**src/rtl/aes_core_scheduler_if.sv**
```systemverilog
// Request/grant and round-control bundle between requesters and the AES round scheduler.
interface aes_core_scheduler_if;
    logic [1:0] req_valid;
    logic [1:0] req_mode0;
    logic [1:0] req_mode1;
    logic [1:0] req_dec;
    logic       hold;
    logic [1:0] gnt;
    logic       busy;
    logic       core_en;
    logic [1:0] core_mode;
    logic       core_dec;
    logic [3:0] round;
    logic [3:0] key_sel;
    logic       first;
    logic       last;
    logic       done;
    logic       done_id;
    logic       err;

    modport master (
        output req_valid, req_mode0, req_mode1, req_dec, hold,
        input  gnt, busy, core_en, core_mode, core_dec, round, key_sel,
               first, last, done, done_id, err
    );

    modport slave (
        input  req_valid, req_mode0, req_mode1, req_dec, hold,
        output gnt, busy, core_en, core_mode, core_dec, round, key_sel,
               first, last, done, done_id, err
    );
endinterface

```
**src/rtl/aes_core_scheduler.sv**
```systemverilog
// Two-requester round-robin scheduler sequencing AES rounds for a shared core.
//
// state | meaning
// IDLE  | arbitrate pending requests, latch job on grant
// RUN   | step rounds 0..Nr, frozen while hold is high
// DONE  | one-cycle completion pulse (err for illegal mode)
module aes_core_scheduler #(
    parameter int NR128 = 10,
    parameter int NR192 = 12,
    parameter int NR256 = 14
) (
    input logic                clk,
    input logic                rst,
    aes_core_scheduler_if.slave bus
);
    typedef enum logic [1:0] {IDLE = 2'd0, RUN = 2'd1, DONE = 2'd2} state_t;

    state_t     state_q, state_d;
    logic [3:0] round_q, round_d;
    logic       id_q, id_d;
    logic [1:0] mode_q, mode_d;
    logic       dec_q, dec_d;
    logic       err_q, err_d;
    logic       rr_q, rr_d;

    logic       pick;
    logic [1:0] pick_mode;
    logic [3:0] nr;
    logic [1:0] gnt_c;
    logic       busy_c, core_en_c, first_c, last_c, done_c;
    logic [3:0] round_c, key_sel_c;

    // Round count of the latched job; the illegal mode never reaches RUN.
    always_comb begin
        case (mode_q)
            2'd0:    nr = 4'(NR128);
            2'd1:    nr = 4'(NR192);
            default: nr = 4'(NR256);
        endcase
    end

    // Tie goes to the requester not granted last; a lone requester wins outright.
    always_comb begin
        pick      = (bus.req_valid == 2'b11) ? ~rr_q : bus.req_valid[1];
        pick_mode = pick ? bus.req_mode1 : bus.req_mode0;
    end

    // Next-state and output decode.
    always_comb begin
        state_d   = state_q;
        round_d   = round_q;
        id_d      = id_q;
        mode_d    = mode_q;
        dec_d     = dec_q;
        err_d     = err_q;
        rr_d      = rr_q;
        gnt_c     = 2'b00;
        busy_c    = 1'b0;
        core_en_c = 1'b0;
        first_c   = 1'b0;
        last_c    = 1'b0;
        done_c    = 1'b0;
        round_c   = 4'd0;
        key_sel_c = 4'd0;
        case (state_q)
            IDLE: begin
                if (bus.req_valid != 2'b00) begin
                    gnt_c       = 2'b00;
                    gnt_c[pick] = 1'b1;
                    id_d        = pick;
                    rr_d        = pick;
                    mode_d      = pick_mode;
                    dec_d       = bus.req_dec[pick];
                    err_d       = (pick_mode == 2'd3);
                    round_d     = 4'd0;
                    state_d     = (pick_mode == 2'd3) ? DONE : RUN;
                end
            end
            RUN: begin
                busy_c    = 1'b1;
                core_en_c = ~bus.hold;
                first_c   = (round_q == 4'd0);
                last_c    = (round_q == nr);
                round_c   = round_q;
                // round never exceeds nr, so nr - round cannot wrap
                key_sel_c = dec_q ? (nr - round_q) : round_q;
                if (!bus.hold) begin
                    if (round_q == nr) state_d = DONE;
                    else               round_d = round_q + 4'd1;
                end
            end
            DONE: begin
                busy_c  = 1'b1;
                done_c  = 1'b1;
                state_d = IDLE;
            end
            default: state_d = IDLE;
        endcase
    end

    // State and job registers; reset aborts any job and favours requester 0.
    always_ff @(posedge clk) begin
        if (rst) begin
            state_q <= IDLE;
            round_q <= 4'd0;
            id_q    <= 1'b0;
            mode_q  <= 2'd0;
            dec_q   <= 1'b0;
            err_q   <= 1'b0;
            rr_q    <= 1'b1;
        end else begin
            state_q <= state_d;
            round_q <= round_d;
            id_q    <= id_d;
            mode_q  <= mode_d;
            dec_q   <= dec_d;
            err_q   <= err_d;
            rr_q    <= rr_d;
        end
    end

    assign bus.gnt       = rst ? 2'b00 : gnt_c;
    assign bus.busy      = busy_c;
    assign bus.core_en   = core_en_c;
    assign bus.core_mode = mode_q;
    assign bus.core_dec  = dec_q;
    assign bus.round     = round_c;
    assign bus.key_sel   = key_sel_c;
    assign bus.first     = first_c;
    assign bus.last      = last_c;
    assign bus.done      = done_c;
    assign bus.done_id   = done_c & id_q;
    assign bus.err       = done_c & err_q;
endmodule

```
**src/flat_wrapper.sv**
```systemverilog
// flat-port wrapper written by rule: the top's interface ports become plain ports
module aes_core_scheduler_flat 
#(
    parameter int NR128 = 10,
    parameter int NR192 = 12,
    parameter int NR256 = 14
)
  (clk, rst, bus_req_valid, bus_req_mode0, bus_req_mode1, bus_req_dec, bus_hold, bus_gnt, bus_busy, bus_core_en, bus_core_mode, bus_core_dec, bus_round, bus_key_sel, bus_first, bus_last, bus_done, bus_done_id, bus_err);
  aes_core_scheduler_if bus_i ();
  input logic clk;
  input logic rst;
  input wire logic [$bits(bus_i.req_valid)-1:0] bus_req_valid;
  input wire logic [$bits(bus_i.req_mode0)-1:0] bus_req_mode0;
  input wire logic [$bits(bus_i.req_mode1)-1:0] bus_req_mode1;
  input wire logic [$bits(bus_i.req_dec)-1:0] bus_req_dec;
  input wire logic [$bits(bus_i.hold)-1:0] bus_hold;
  output wire logic [$bits(bus_i.gnt)-1:0] bus_gnt;
  output wire logic [$bits(bus_i.busy)-1:0] bus_busy;
  output wire logic [$bits(bus_i.core_en)-1:0] bus_core_en;
  output wire logic [$bits(bus_i.core_mode)-1:0] bus_core_mode;
  output wire logic [$bits(bus_i.core_dec)-1:0] bus_core_dec;
  output wire logic [$bits(bus_i.round)-1:0] bus_round;
  output wire logic [$bits(bus_i.key_sel)-1:0] bus_key_sel;
  output wire logic [$bits(bus_i.first)-1:0] bus_first;
  output wire logic [$bits(bus_i.last)-1:0] bus_last;
  output wire logic [$bits(bus_i.done)-1:0] bus_done;
  output wire logic [$bits(bus_i.done_id)-1:0] bus_done_id;
  output wire logic [$bits(bus_i.err)-1:0] bus_err;
  assign bus_i.req_valid = bus_req_valid;
  assign bus_i.req_mode0 = bus_req_mode0;
  assign bus_i.req_mode1 = bus_req_mode1;
  assign bus_i.req_dec = bus_req_dec;
  assign bus_i.hold = bus_hold;
  assign bus_gnt = bus_i.gnt;
  assign bus_busy = bus_i.busy;
  assign bus_core_en = bus_i.core_en;
  assign bus_core_mode = bus_i.core_mode;
  assign bus_core_dec = bus_i.core_dec;
  assign bus_round = bus_i.round;
  assign bus_key_sel = bus_i.key_sel;
  assign bus_first = bus_i.first;
  assign bus_last = bus_i.last;
  assign bus_done = bus_i.done;
  assign bus_done_id = bus_i.done_id;
  assign bus_err = bus_i.err;
  aes_core_scheduler #(.NR128(NR128), .NR192(NR192), .NR256(NR256)) u_core (.clk(clk), .rst(rst), .bus(bus_i));
endmodule
```
**config.mk**
```make
export PLATFORM = ihp-sg13g2
export DESIGN_NAME = aes_core_scheduler_flat
export DESIGN_NICKNAME = d
export VERILOG_FILES = /design/src/rtl/aes_core_scheduler_if.sv /design/src/rtl/aes_core_scheduler.sv /design/src/flat_wrapper.sv
export SDC_FILE = /design/constraint.sdc
export NUM_CORES = 1
export LEC_CHECK = 0
export ABC_AREA = 0
export BUFFER_PORTS_ARGS = -buffer_cell sg13g2_buf_2
export CELL_PAD_IN_SITES_DETAIL_PLACEMENT = 1
export CELL_PAD_IN_SITES_GLOBAL_PLACEMENT = 1
export CORE_MARGIN = 18
export CORE_UTILIZATION = 36
export CTS_CLUSTER_SIZE = 5
export DETAILED_ROUTE_END_ITERATION = 16
export PLACE_DENSITY = 0.8
export SLEW_MARGIN = 5
export SYNTH_ARGS = -nofsm -noshare
export SYNTH_HDL_FRONTEND = slang
export SYNTH_SLANG_ARGS = --single-unit
```
**constraint.sdc**
```tcl
create_clock -name clk -period 1.1 [get_ports clk]
set_clock_uncertainty 0.2 [all_clocks]
set_input_delay 0.055 -clock clk [delete_from_list [all_inputs] [get_ports clk]]
set_output_delay 0.055 -clock clk [all_outputs]
set_load 0.01 [all_outputs]
```
==> impl_results.md, run 1 <==
- Status: complete, but fails checks
- Violated checks: negative setup slack
- HPWL after DPL: ~3.8 mm
- Worst-Margin Slew: roughly 0.24 ns
- Share of cells above drive strength 1: 0.372
- Worst setup SP type: flop
- Endpoints failing hold: 0
- R2R Path End: u_core.round_q[0]$_SDFFE_PP0P_
- N_taps: 0
- Critical path depth: 6
- Drt drc: 0
- Placed Cells: 186
- Maximum clock frequency: 722 MHz
- Avg Cell Area, Syn: 13.5 sq um
- Num CTS Buffers: 3
- Distinct cells, synth: 30
- Router iterations before antenna repair: 4
- Vias in the first global route: between 1k and 1.5k
- Setup crit end kind: output pin
- Die area: ~11000 sq um
- Simple-gate area share of the yosys netlist: 0.370
- RR Startpoint: u_core.round_q[1]$_SDFFE_PP0P_
- Most frequent cells in the layout: buf_2, buf_1, o21ai_1, tiehi, and2_1
- Crit path cell chain: buf_8 -> nor2b_1 -> o21ai_1 -> and4_1 -> mux2_1 -> buf_2
- Final setup viols: 22
- Crit path max-delay family: simple AND/OR/NAND/NOR gates
- Slew HR: 0.904
- Place WS: -0.110 ns
- Num ports: 31
- Register area: 601 sq um
- Die H: around 110 um
- Leakage: approximately 0.12 uW
- Multiplexer share of the synthesized area: 0.0416
- Sink Count: 12
- Syn-to-layout area delta: 56.4%
- Most common cell after layout, fill and taps aside: buf_2
- Multi-input logic area: ~1100 sq um
- Initial Utilization: 0.371
- Core Region: about 4700 sq um
- Post-Syn Area: 1740 sq um
- Largest family of logic cells by synthesized area: simple AND/OR/NAND/NOR gates
- Ant diodes: 0
- Chip Width: 106 um
- Final worst slack: -0.286 ns
- Pwr/cell area: ~480 nW/um^2
- Largest net degree at the start of global routing: 9
- First-pass GRT wire length: ~8 mm
- Hold path cells: 4
- Routed vias: ~1.3k
- Hold Crit Start: bus_hold
- Max-fanout violation count: 0
- Max capacitance violation total: 0
- Number of synthesized register bits: 12
- Port bufs: 30
- Crit path kind: flop to output pin
- Gr ovfl total: 0
- Worst ir drop on vdd: ~0.0043 V
- Detailed router's first-iteration violation count: 91
- Routed len/inst: approximately 28 um
- Yosys top cell area share: 0.337
- RSZ-0062 raised after global routing: yes
- Post-Synthesis Cells: roughly 130
- Fin crit period: around 1.4 ns
- Row cnt: 18
- Avg Vias per Cell: about 6
- Total power: about 1300 uW
- Clk Latency, worst-skew pair: around 0.18 ns
- Worst Path Max Fanout: 3
- Initial antenna violation count: 0
- Worst path slowest cell: dfrbpq_2
- Drt total wl: slightly above 6 mm
- Compound-Gate Fraction of Synth Area: 0.162
- CTS Buffer Depth: 2
- Reg2Reg Setup Slack: -0.27 ns
- Filler instances: 351
- HP Class: input pin to flop
- Area leader, netlist: dfrbpq_1
- Root Driver: buf_2
- XOR/XNOR Fraction of Synth Area: 0.00833
- Sequential share of the synthesized area: 0.337
- Non-filler cells, final: 218
- Slew Limit Fails: 0
- Tcrit/Tclk final: 1.26
- R2R cell count: 7
- Number of buffers and inverters on the critical path: 2
- Antenna violation net count after detailed routing: 0
- Clk slew on worst S/H paths: ~0.080 ns
- RD Place Congestion: 0.479
- Post-route core utilization: 0.580
- Worst path max stage delay: 0.22 ns
- CTS tree: done
- Clock H-tree levels: 1
- Most area-consuming cells after synthesis: dfrbpq_1, o21ai_1, nor2_1
- Warnings, synthesis: 1
- Nets: 231
- Critical path required time: 0.84 ns
- WP data arrival: between 1 and 1.5 ns
- Hold Path End: u_core.state_q[1]$_SDFFE_PP0P_
- GR Util All Layers: 0.0655
-- cells in the mapped netlist --
cell type	count
nor2_2	1
a221oi_1	3
nor2b_1	8
inv_1	7
nand3_1	5
buf_1	2
nand2_1	4
or2_1	3
o21ai_1	13
a21oi_1	7
a22oi_1	3
nor2_1	14
nor4_1	1
nor2b_2	3
buf_8	2
tiehi	1
nand4_1	1
mux2_1	4
nand2b_1	5
and3_1	3
nand3b_1	1
and4_1	2
a21o_1	2
or3_1	3
buf_2	2
dfrbpq_1	12
nor3_1	4
and2_1	11
xnor2_1	1
buf_4	1
-- area by class of cell --
class	instances	area share
inverter	7	0.0153
timing repair buffer	82	0.319
clock buffer	3	0.00998
multi-input combinational	102	0.404
sequential	12	0.220
tie	12	0.0319
-- power breakdown --
part / total (uW) / switching [uW] / internal, uW
Combinational: 471 / 228 / 243
Sequential: 672 / 32.0 / 640
Clock: 158 / 103 / 55.1
-- registers in the layout, summed over array words and instances, names as in the netlist --
signal and flops:
u_core.err_q 1, u_core.bus.core_dec 1, u_core.round_q 4, u_core.id_q 1, u_core.state_q 2, u_core.bus.core_mode 2, u_core.rr_q 1
-- what timing repair did --
action	CTS	global route
pin swaps	3	18
gates cloned	0	0
setup endpoints to repair	21	26
gates resized for setup	16	39
endpoints found under the hold margin	8	0
setup buffers	2	19
hold buffers	8	0
-- worst max path at each step --
stage	startpoint	endpoint
after floorplan	u_core.bus.core_mode[1]$_SDFFE_PP0P_	u_core.state_q[1]$_SDFFE_PP0P_
after global placement	u_core.round_q[1]$_SDFFE_PP0P_	bus_key_sel[3]
after detailed placement	u_core.round_q[1]$_SDFFE_PP0P_	bus_key_sel[3]
after CTS	u_core.round_q[1]$_SDFFE_PP0P_	bus_key_sel[3]
after global routing	u_core.round_q[1]$_SDFFE_PP0P_	bus_last
final	u_core.round_q[1]$_SDFFE_PP0P_	bus_key_sel[3]
-- per-stage QoR --
stage	setup TNS, ns	cell area (sq um)	hold slack (ns)
detailed placement	-0.294	2170	0.0297
finish	-2.76	2730	0.0141
floorplan	0	1820	-0.0494
CTS	-2.03	2400	0.0101
global placement	-0.0632	2170	0.0237
global route	-4.35	2730	0.0211
-- metal layers --
layer   GRT usage  vias to the layer above  wire (um)
Metal5          0                        -          0
Metal4          0                        0        270
Metal3     0.0844                       50       2290
Metal2      0.192                      629       3520
Metal1          -                      618          -
-- cells by family (layout without fill, tap and decap cells) --
logic type | count (synthesis) | count (layout)
mux | 4 | 4
compound gates | 28 | 28
xor+xnor | 1 | 1
simple gates | 69 | 69
other cells | 1 | 12
flops | 12 | 12
buf+inv | 14 | 92
-- worst min-delay path: stages --
cell and delay (ns):
buf_2 0.07, or3_1 0.10, or2_1 0.08, a221oi_1 0.07
Power figures use the tool's default switching activity.
==> inputs of run 2 (changes only) <==
--- a/config.mk
+++ b/config.mk
@@ -6,14 +6,14 @@
 export NUM_CORES = 1
 export LEC_CHECK = 0
 export ABC_AREA = 0
-export BUFFER_PORTS_ARGS = -buffer_cell sg13g2_buf_2
 export CELL_PAD_IN_SITES_DETAIL_PLACEMENT = 1
 export CELL_PAD_IN_SITES_GLOBAL_PLACEMENT = 1
 export CORE_MARGIN = 18
-export CORE_UTILIZATION = 36
+export CORE_UTILIZATION = 42
 export CTS_CLUSTER_SIZE = 5
 export DETAILED_ROUTE_END_ITERATION = 16
-export PLACE_DENSITY = 0.8
+export DONT_BUFFER_PORTS = 1
+export PLACE_DENSITY = 0.79
 export SLEW_MARGIN = 5
 export SYNTH_ARGS = -nofsm -noshare
 export SYNTH_HDL_FRONTEND = slang
==> constraint.sdc (replaced) <==
create_clock -name clk -period 1.1 [get_ports clk]
set_clock_uncertainty 0.2 [all_clocks]
set_input_delay 0.22 -clock clk [delete_from_list [all_inputs] [get_ports clk]]
set_output_delay 0.22 -clock clk [all_outputs]
set_load 0.01 [all_outputs]
==> run 2 against run 1 <==
  * The flow finishes with violations (negative hold slack, negative setup slack)
  * Sequential power hardly changed
  * Sequential share of layout area is 0.56 points higher
  * Critical path depth is 1 lower
  * Critical path type unchanged
  * Highest routed layer is now Metal5
==> impl_results.md, run 2 (synthesized netlist as in run 1, its figures left out) <==
- Final setup viols: 29 (+32%)
- Num ports: 31 (unchanged)
- Max capacitance violation total: 0 (unchanged)
- Die H: 100 um (-4.9%)
- Routed len/inst: 31.3 um (+12%)
- Status: complete, but fails checks
- Vias in the first global route: 1202 (+0.92%)
- Gr ovfl total: 0 (unchanged)
- Setup crit end kind: output pin
- RD Place Congestion: 0.493 (+2.8%)
- Comb pwr share: 0.379 (+0.017)
- Critical path required time: 0.68 ns (-0.16 ns)
- WP data arrival: 1.03 ns (-0.10 ns)
- Wire length on Metal3: 2.43 mm (+6.2%)
- Share of cells above drive strength 1: 0.324 (-0.0479)
- Setup TNS Final: -5.10 ns (-2.34 ns)
- Clock network fraction of total power: 0.128 (+0.007)
- Detailed router's first-iteration violation count: 130 (+43%)
- Most frequent cells in the layout: buf_1, buf_2, o21ai_1, tiehi, buf_8
- Number of buffers and inverters on the critical path: 1 (-1)
- Core Region: 3860 sq um (-18%)
- Crit path max-delay family: flip-flops
- Tcrit/Tclk final: 1.31 (+0.0553)
- Filler instances: 276 (-21%)
- Router iterations before antenna repair: 4 (unchanged)
- Worst Path Max Fanout: 6 (+3)
- Worst ir drop on vdd: 0.00400 V (-6.7%)
- RSZ-0062 raised after global routing: yes
- Cell-internal power: 977 uW (+4.1%)
- N_taps: 0 (unchanged)
- Die area: 10100 sq um (-9.5%)
- Reg2Reg Setup Slack: -0.27 ns (about the same)
- Row cnt: 16 (-2)
- Area of placed instances: 2000 sq um (-7.6%)
- Seq pwr share: 0.493 (-0.024)
- Routed vias: 1306 (+0.69%)
- Crit path cell chain: buf_8 -> and2_1 -> a22oi_1 -> a21oi_2 -> mux2_1
- Max-fanout violation count: 0 (unchanged)
- WHS: -0.00222 ns (-0.0164 ns)
- CTS Buffer Depth: 2 (unchanged)
- Hold path cells: 2 (-2)
- Sink Count: 12 (unchanged)
- Final worst slack: -0.346 ns (-0.0609 ns)
- Antenna violation net count after detailed routing: 0 (unchanged)
- Num CTS Buffers: 3 (unchanged)
- Endpoints failing hold: 1 (+1)
- CTS tree: done
- Maximum clock frequency: 691 MHz (-4.2%)
- Port bufs: 0 (-100%)
- Worst setup SP type: flop
- Pwr/cell area: 510 nW/um^2 (+6.8%)
- Avg Vias per Cell: 6.31 (+6.0%)
- Largest register FFs: 4 (unchanged)
- Worst path max stage delay: 0.24 ns (+0.02 ns)
- Total power: 1360 uW (+4.2%)
- Crit path kind: flop to output pin
- GR Util All Layers: 0.0748 (+0.00934)
- Drt total wl: 6.47 mm (+6.5%)
- Wl on Metal2: 3.54 mm (+0.40%)
- Syn-to-layout area delta: 52.5%
- Sw Share: 0.279 (+0.000711)
- Clk Latency, worst-skew pair: 0.19 ns (about the same)
- HP Class: input pin to flop
- Initial antenna violation count: 0 (unchanged)
- R2R cell count: 7 (unchanged)
- Initial Utilization: 0.452 (+0.0808)
- Design area: 2660 sq um (-2.5%)
- Most flops, register: u_core.round_q
- Largest net degree at the start of global routing: 11 (+2)
- Slew Limit Fails: 0 (unchanged)
- First-pass GRT wire length: 8.04 mm (+0.90%)
- Ant diodes: 0 (unchanged)
- Violated checks: negative hold slack, negative setup slack
- Switching pwr: 378 uW (+4.5%)
- Detail Route Metal4 WL: 501 um (+86%)
- Chip Width: 100 um (-4.9%)
- Post-route core utilization: 0.689 (+0.109)
- Root Driver: buf_2
- Worst path slowest cell: dfrbpq_2
- Clk slew on worst S/H paths: 0.07 ns (about the same)
- Most common cell after layout, fill and taps aside: buf_1
- Clock H-tree levels: 1 (unchanged)
- HPWL after DPL: 3.48 mm (-8.3%)
- Worst-Margin Slew: 0.166 ns (-0.0749 ns)
- Nets: 219 (-5.2%)
- Slew HR: 0.934 (+0.0299)
- Drt drc: 0 (unchanged)
- Critical path depth: 5 (-1)
- Fin crit period: 1.45 ns (+0.0609 ns)
- Leakage: 0.0684 uW (-41%)
run 2: cell count changes in the layout (fill, tap and decap cells not counted), moves of 2 or more:
cell,change
and2_1,-3
dlygate4sd3_1,-4
buf_2,-21
inv_1,+2
and2_2,+3
buf_1,+11
buf_8,+3
inv_2,-2
run 2: power groups by stage:
stage	clock [uW]	combinational, uW	sequential, uW
5_1_grt	191	550	671
3_3_place_gp	0	273	673
3_5_place_dp	0	284	675
4_1_cts	168	356	664
2_1_floorplan	0	192	674
6_report	173	514	669
run 2: area by class of cell:
| class | count | area (sq um) | share of cell area |
|---|---|---|---|
| Clock buffer | 4 | 34.5 | 0.0130 |
| Inverter | 7 | 38.1 | 0.0143 |
| Multi-Input combinational cell | 102 | 1110 | 0.418 |
| Sequential cell | 12 | 601 | 0.226 |
| Tie cell | 12 | 87.1 | 0.0327 |
| Timing Repair Buffer | 70 | 787 | 0.296 |
run 2: what timing repair did:
action,in CTS,in global routing
endpoints found under the setup margin,24,28
pin swaps,15,18
setup buffers,17,21
resized for setup,35,31
hold buffers,3,0
endpoints found under the hold margin,9,0
run 2: worst paths after layout:
kind	startpoint	to
max	u_core.round_q[1]$_SDFFE_PP0P_	bus_key_sel[2]
min	bus_req_valid[1]	u_core.rr_q$_SDFFE_PP1P_
max reg2reg	u_core.state_q[0]$_SDFFE_PP0P_	u_core.bus.core_dec$_SDFFE_PP0P_
min reg2reg	u_core.rr_q$_SDFFE_PP1P_	u_core.rr_q$_SDFFE_PP1P_
run 2: routing by layer:
layer   vias to the layer above  GRT usage  part of all wire
Metal4                        4    0.00693             0.077
Metal5                        -          0            0.0012
Metal3                       70     0.0938              0.38
Metal1                      594          -                 -
Metal2                      638      0.215              0.55
run 2: through the flow:
| stage | std cells | hold slack, ns | worst slack [ns] |
|---|---|---|---|
| finish | 207 | -0.00222 | -0.346 |
| global route | 207 | 0.00617 | -0.423 |
| CTS | 189 | 0.00699 | -0.290 |
| detailed placement | 165 | 0.0822 | -0.134 |
| global placement | 165 | 0.0792 | -0.0766 |
| floorplan | 140 | 0.106 | -0.0382 |
==> inputs of run 3 (changes only) <==
--- a/config.mk
+++ b/config.mk
@@ -5,15 +5,15 @@
 export SDC_FILE = /design/constraint.sdc
 export NUM_CORES = 1
 export LEC_CHECK = 0
-export ABC_AREA = 0
+export ABC_AREA = 1
 export CELL_PAD_IN_SITES_DETAIL_PLACEMENT = 1
 export CELL_PAD_IN_SITES_GLOBAL_PLACEMENT = 1
 export CORE_MARGIN = 18
-export CORE_UTILIZATION = 42
+export CORE_UTILIZATION = 40
 export CTS_CLUSTER_SIZE = 5
 export DETAILED_ROUTE_END_ITERATION = 16
 export DONT_BUFFER_PORTS = 1
-export PLACE_DENSITY = 0.79
+export PLACE_DENSITY = 0.78
 export SLEW_MARGIN = 5
 export SYNTH_ARGS = -nofsm -noshare
 export SYNTH_HDL_FRONTEND = slang
==> run 3 against run 2 <==
  * The flow finishes with violations (negative setup slack)
  * Combinational power rose by 10%
  * Wire length shrank 20%
  * Setup slack better by 0.061 ns
  * Via count down 12%
  * Critical path depth rose by 1
  * Synthesized cell count is the same
  * Sequential power rose by 3.9%
  * Cell area is 9.0% lower
  * Count of clock-buffer cells in the layout is 1 lower
  * Cell count down 0.97%
  * Sequential share of layout area increased by 2.1 points
  * Largest power group unchanged
==> impl_results.md, run 3 <==
- Share of cells above drive strength 1: 0.351 (+0.0275)
- Area of placed instances: 1920 sq um (-4.2%)
- Most area-consuming cells after synthesis: dfrbpq_1, nand2_1, a21oi_1
- Drt drc: 0 (unchanged)
- Chip Width: 98.5 um (-2.0%)
- Sink Count: 12 (unchanged)
- Clock network fraction of total power: 0.106 (-0.022)
- Routed vias: 1144 (-12%)
- Post-route core utilization: 0.646 (-0.0426)
- Maximum clock frequency: 722 MHz (+4.4%)
- Multiplexer share of the synthesized area: 0 (-0.0416)
- Most flops, register: u_core.round_q
- Number of synthesized register bits: 12 (unchanged)
- WHS: 0.0424 ns (+0.0446 ns)
- Worst Path Max Fanout: 4 (-2)
- Max-fanout violation count: 0 (unchanged)
- Gr ovfl total: 0 (unchanged)
- Nets: 218 (-0.46%)
- Initial Utilization: 0.417 (-0.0349)
- Num ports: 31 (unchanged)
- Final setup viols: 26 (-10%)
- Endpoints failing hold: 0 (-1)
- Antenna violation net count after detailed routing: 0 (unchanged)
- Design area: 2420 sq um (-9.0%)
- Worst path max stage delay: 0.22 ns (-0.02 ns)
- HPWL after DPL: 3.37 mm (-3.1%)
- Filler instances: 292 (+5.8%)
- Sequential share of the synthesized area: 0.377 (+0.0396)
- Area leader, netlist: dfrbpq_1
- Register area: 597 sq um (-0.60%)
- Routed len/inst: 25.4 um (-19%)
- Crit path cell chain: o21ai_1 -> buf_1 -> nand3_1 -> nor2_2 -> nand2_2 -> inv_2
- Worst ir drop on vdd: 0.00802 V (+100%)
- Total power: 1410 uW (+4.0%)
- Pwr/cell area: 583 nW/um^2 (+14%)
- Most common cell in the synthesized netlist: nand2_1
- Clock H-tree levels: 1 (unchanged)
- Switching pwr: 444 uW (+17%)
- Seq pwr share: 0.493 (about the same)
- Initial antenna violation count: 0 (unchanged)
- Fin crit period: 1.39 ns (-0.0613 ns)
- Syn-to-layout area delta: 55.1%
- Router iterations before antenna repair: 4 (unchanged)
- Clk slew on worst S/H paths: 0.07 ns (about the same)
- Largest net degree at the start of global routing: 7 (-4)
- Post-Synthesis Cells: 129 (unchanged)
- Most common cell after layout, fill and taps aside: buf_1
- Simple-gate area share of the yosys netlist: 0.355 (-0.0158)
- Distinct cells, synth: 23 (-23%)
- Yosys top cell area share: 0.377 (+0.0396)
- Leakage: 0.0715 uW (+4.6%)
- Row cnt: 16 (unchanged)
- Final worst slack: -0.285 ns (+0.0613 ns)
- Ys flop type: dfrbpq_1
- Setup crit end kind: output pin
- Max capacitance violation total: 0 (unchanged)
- Slew HR: 0.912 (-0.0216)
- Post-Syn Area: 1560 sq um (-11%)
- Most frequent cells in the layout: buf_1, nor2_2, nand2_1, buf_2, tiehi
- First-pass GRT wire length: 7.48 mm (-6.9%)
- CTS Buffer Depth: 2 (unchanged)
- Port bufs: 0 (unchanged)
- Clk Latency, worst-skew pair: 0.17 ns (-0.02 ns)
- Warnings, synthesis: 1 (unchanged)
- Worst path slowest cell: dfrbpq_2
- Placed Cells: 174 (+5.5%)
- Die H: 98.5 um (-2.0%)
- Avg Cell Area, Syn: 12.1 sq um (-11%)
- CTS tree: done
- Status: complete, but fails checks
- Sw Share: 0.315 (+0.0354)
- Post-synth top cells: nand2_1, a21oi_1, inv_1, nor2_1, dfrbpq_1
- RD Place Congestion: 0.502 (+1.8%)
- Largest family of logic cells by synthesized area: simple AND/OR/NAND/NOR gates
- RSZ-0062 raised after global routing: yes
- WP data arrival: 0.97 ns (-0.06 ns)
- Die area: 9690 sq um (-3.9%)
- Violated checks: negative setup slack
- Avg Vias per Cell: 5.58 (-12%)
- Non-filler cells, final: 205 (-0.97%)
- Slew Limit Fails: 0 (unchanged)
- Core Region: 3740 sq um (-3.0%)
- Vias in the first global route: 1134 (-5.7%)
- N_taps: 0 (unchanged)
- Cell-internal power: 967 uW (-1.1%)
- Drt total wl: 5.21 mm (-20%)
- Ant diodes: 0 (unchanged)
- Crit path kind: flop to output pin
- XOR/XNOR Fraction of Synth Area: 0.0186 (+0.0103)
- Tcrit/Tclk final: 1.26 (-0.0557)
- Num CTS Buffers: 3 (unchanged)
- Worst setup SP type: flop
- Critical path required time: 0.68 ns (about the same)
- GR Util All Layers: 0.0729 (-0.00196)
- Detailed router's first-iteration violation count: 74 (-43%)
- Comb pwr share: 0.402 (+0.023)
- Largest register FFs: 4 (unchanged)
- Worst-Margin Slew: 0.221 ns (+0.0542 ns)
- Multi-input logic area: 954 sq um (-14%)
- Root Driver: buf_2
- Compound-Gate Fraction of Synth Area: 0.160 (-0.00183)
- HP Class: input pin to flop
[run 3: cell types whose count changed in the layout (fill, tap and decap cells not counted), sizes merged, moves of 4 or more]
| cell | delta |
|---|---|
| buf | -6 |
| mux2 | -4 |
| nand3 | +6 |
| nor2b | -9 |
| and2 | -9 |
| inv | +11 |
| a21oi | +7 |
| nand2 | +20 |
| nor2 | +5 |
[run 3: area by class of cell]
cell class,count,share of cell area
timing repair buffer,65,0.257
inverter,18,0.0547
clock buffer,3,0.0112
multi-input combinational,95,0.394
sequential,12,0.247
tie,12,0.0360
[run 3: routing by layer]
metal / wire length [um] / global-route usage / vias to the layer above
Metal2: 2800 / 0.217 / 533
Metal4: 435 / 0 / 0
Metal5: 0 / 0 / -
Metal3: 1980 / 0.0920 / 42
Metal1: - / - / 569
[run 3: worst paths after layout]
kind	to	cells after the start	startpoint	slack [ns]
setup / recovery	bus_last	6	u_core.bus.core_mode[1]$_SDFFE_PP0P_	-0.29
hold / removal	u_core.state_q[1]$_SDFFE_PP0P_	3	bus_hold	0.04
setup reg to reg	u_core.state_q[1]$_SDFFE_PP0P_	9	u_core.bus.core_mode[1]$_SDFFE_PP0P_	-0.29
hold reg to reg	u_core.id_q$_SDFFE_PP0P_	2	u_core.id_q$_SDFFE_PP0P_	0.14
[run 3: worst max-delay path, delay by kind of cell, from the launching register on]
kind	cells	cell delay, ns
simple gates	3	0.30
compound gates	1	0.13
buf+inv	2	0.15
flops	1	0.22
[run 3: kinds of logic after synthesis]
kind of cell    Yosys count
compound gates           27
buf+inv                  21
xor+xnor                  2
simple gates             66
flops                    12
other cells               1
[run 3: what timing repair did]
action	in CTS	in global routing
endpoints found under the hold margin	6	0
setup endpoints to repair	27	29
hold buffers	3	0
resized for setup	26	28
setup buffers	19	7
pin swaps	9	13
[run 3: per-stage QoR]
stage | setup WS [ns] | setup TNS, ns
CTS | -0.274 | -3.48
detailed placement | -0.118 | -1.02
global route | -0.404 | -6.31
floorplan | -0.0327 | -0.0660
finish | -0.285 | -4.14
global placement | -0.0658 | -0.488
[run 3: power by group through the flow]
stage / clock network [uW] / registers, uW / logic [uW]
finish: 149 / 695 / 566
global route: 169 / 699 / 621
CTS: 152 / 691 / 469
detailed placement: 0 / 702 / 373
global placement: 0 / 699 / 354
floorplan: 0 / 707 / 225
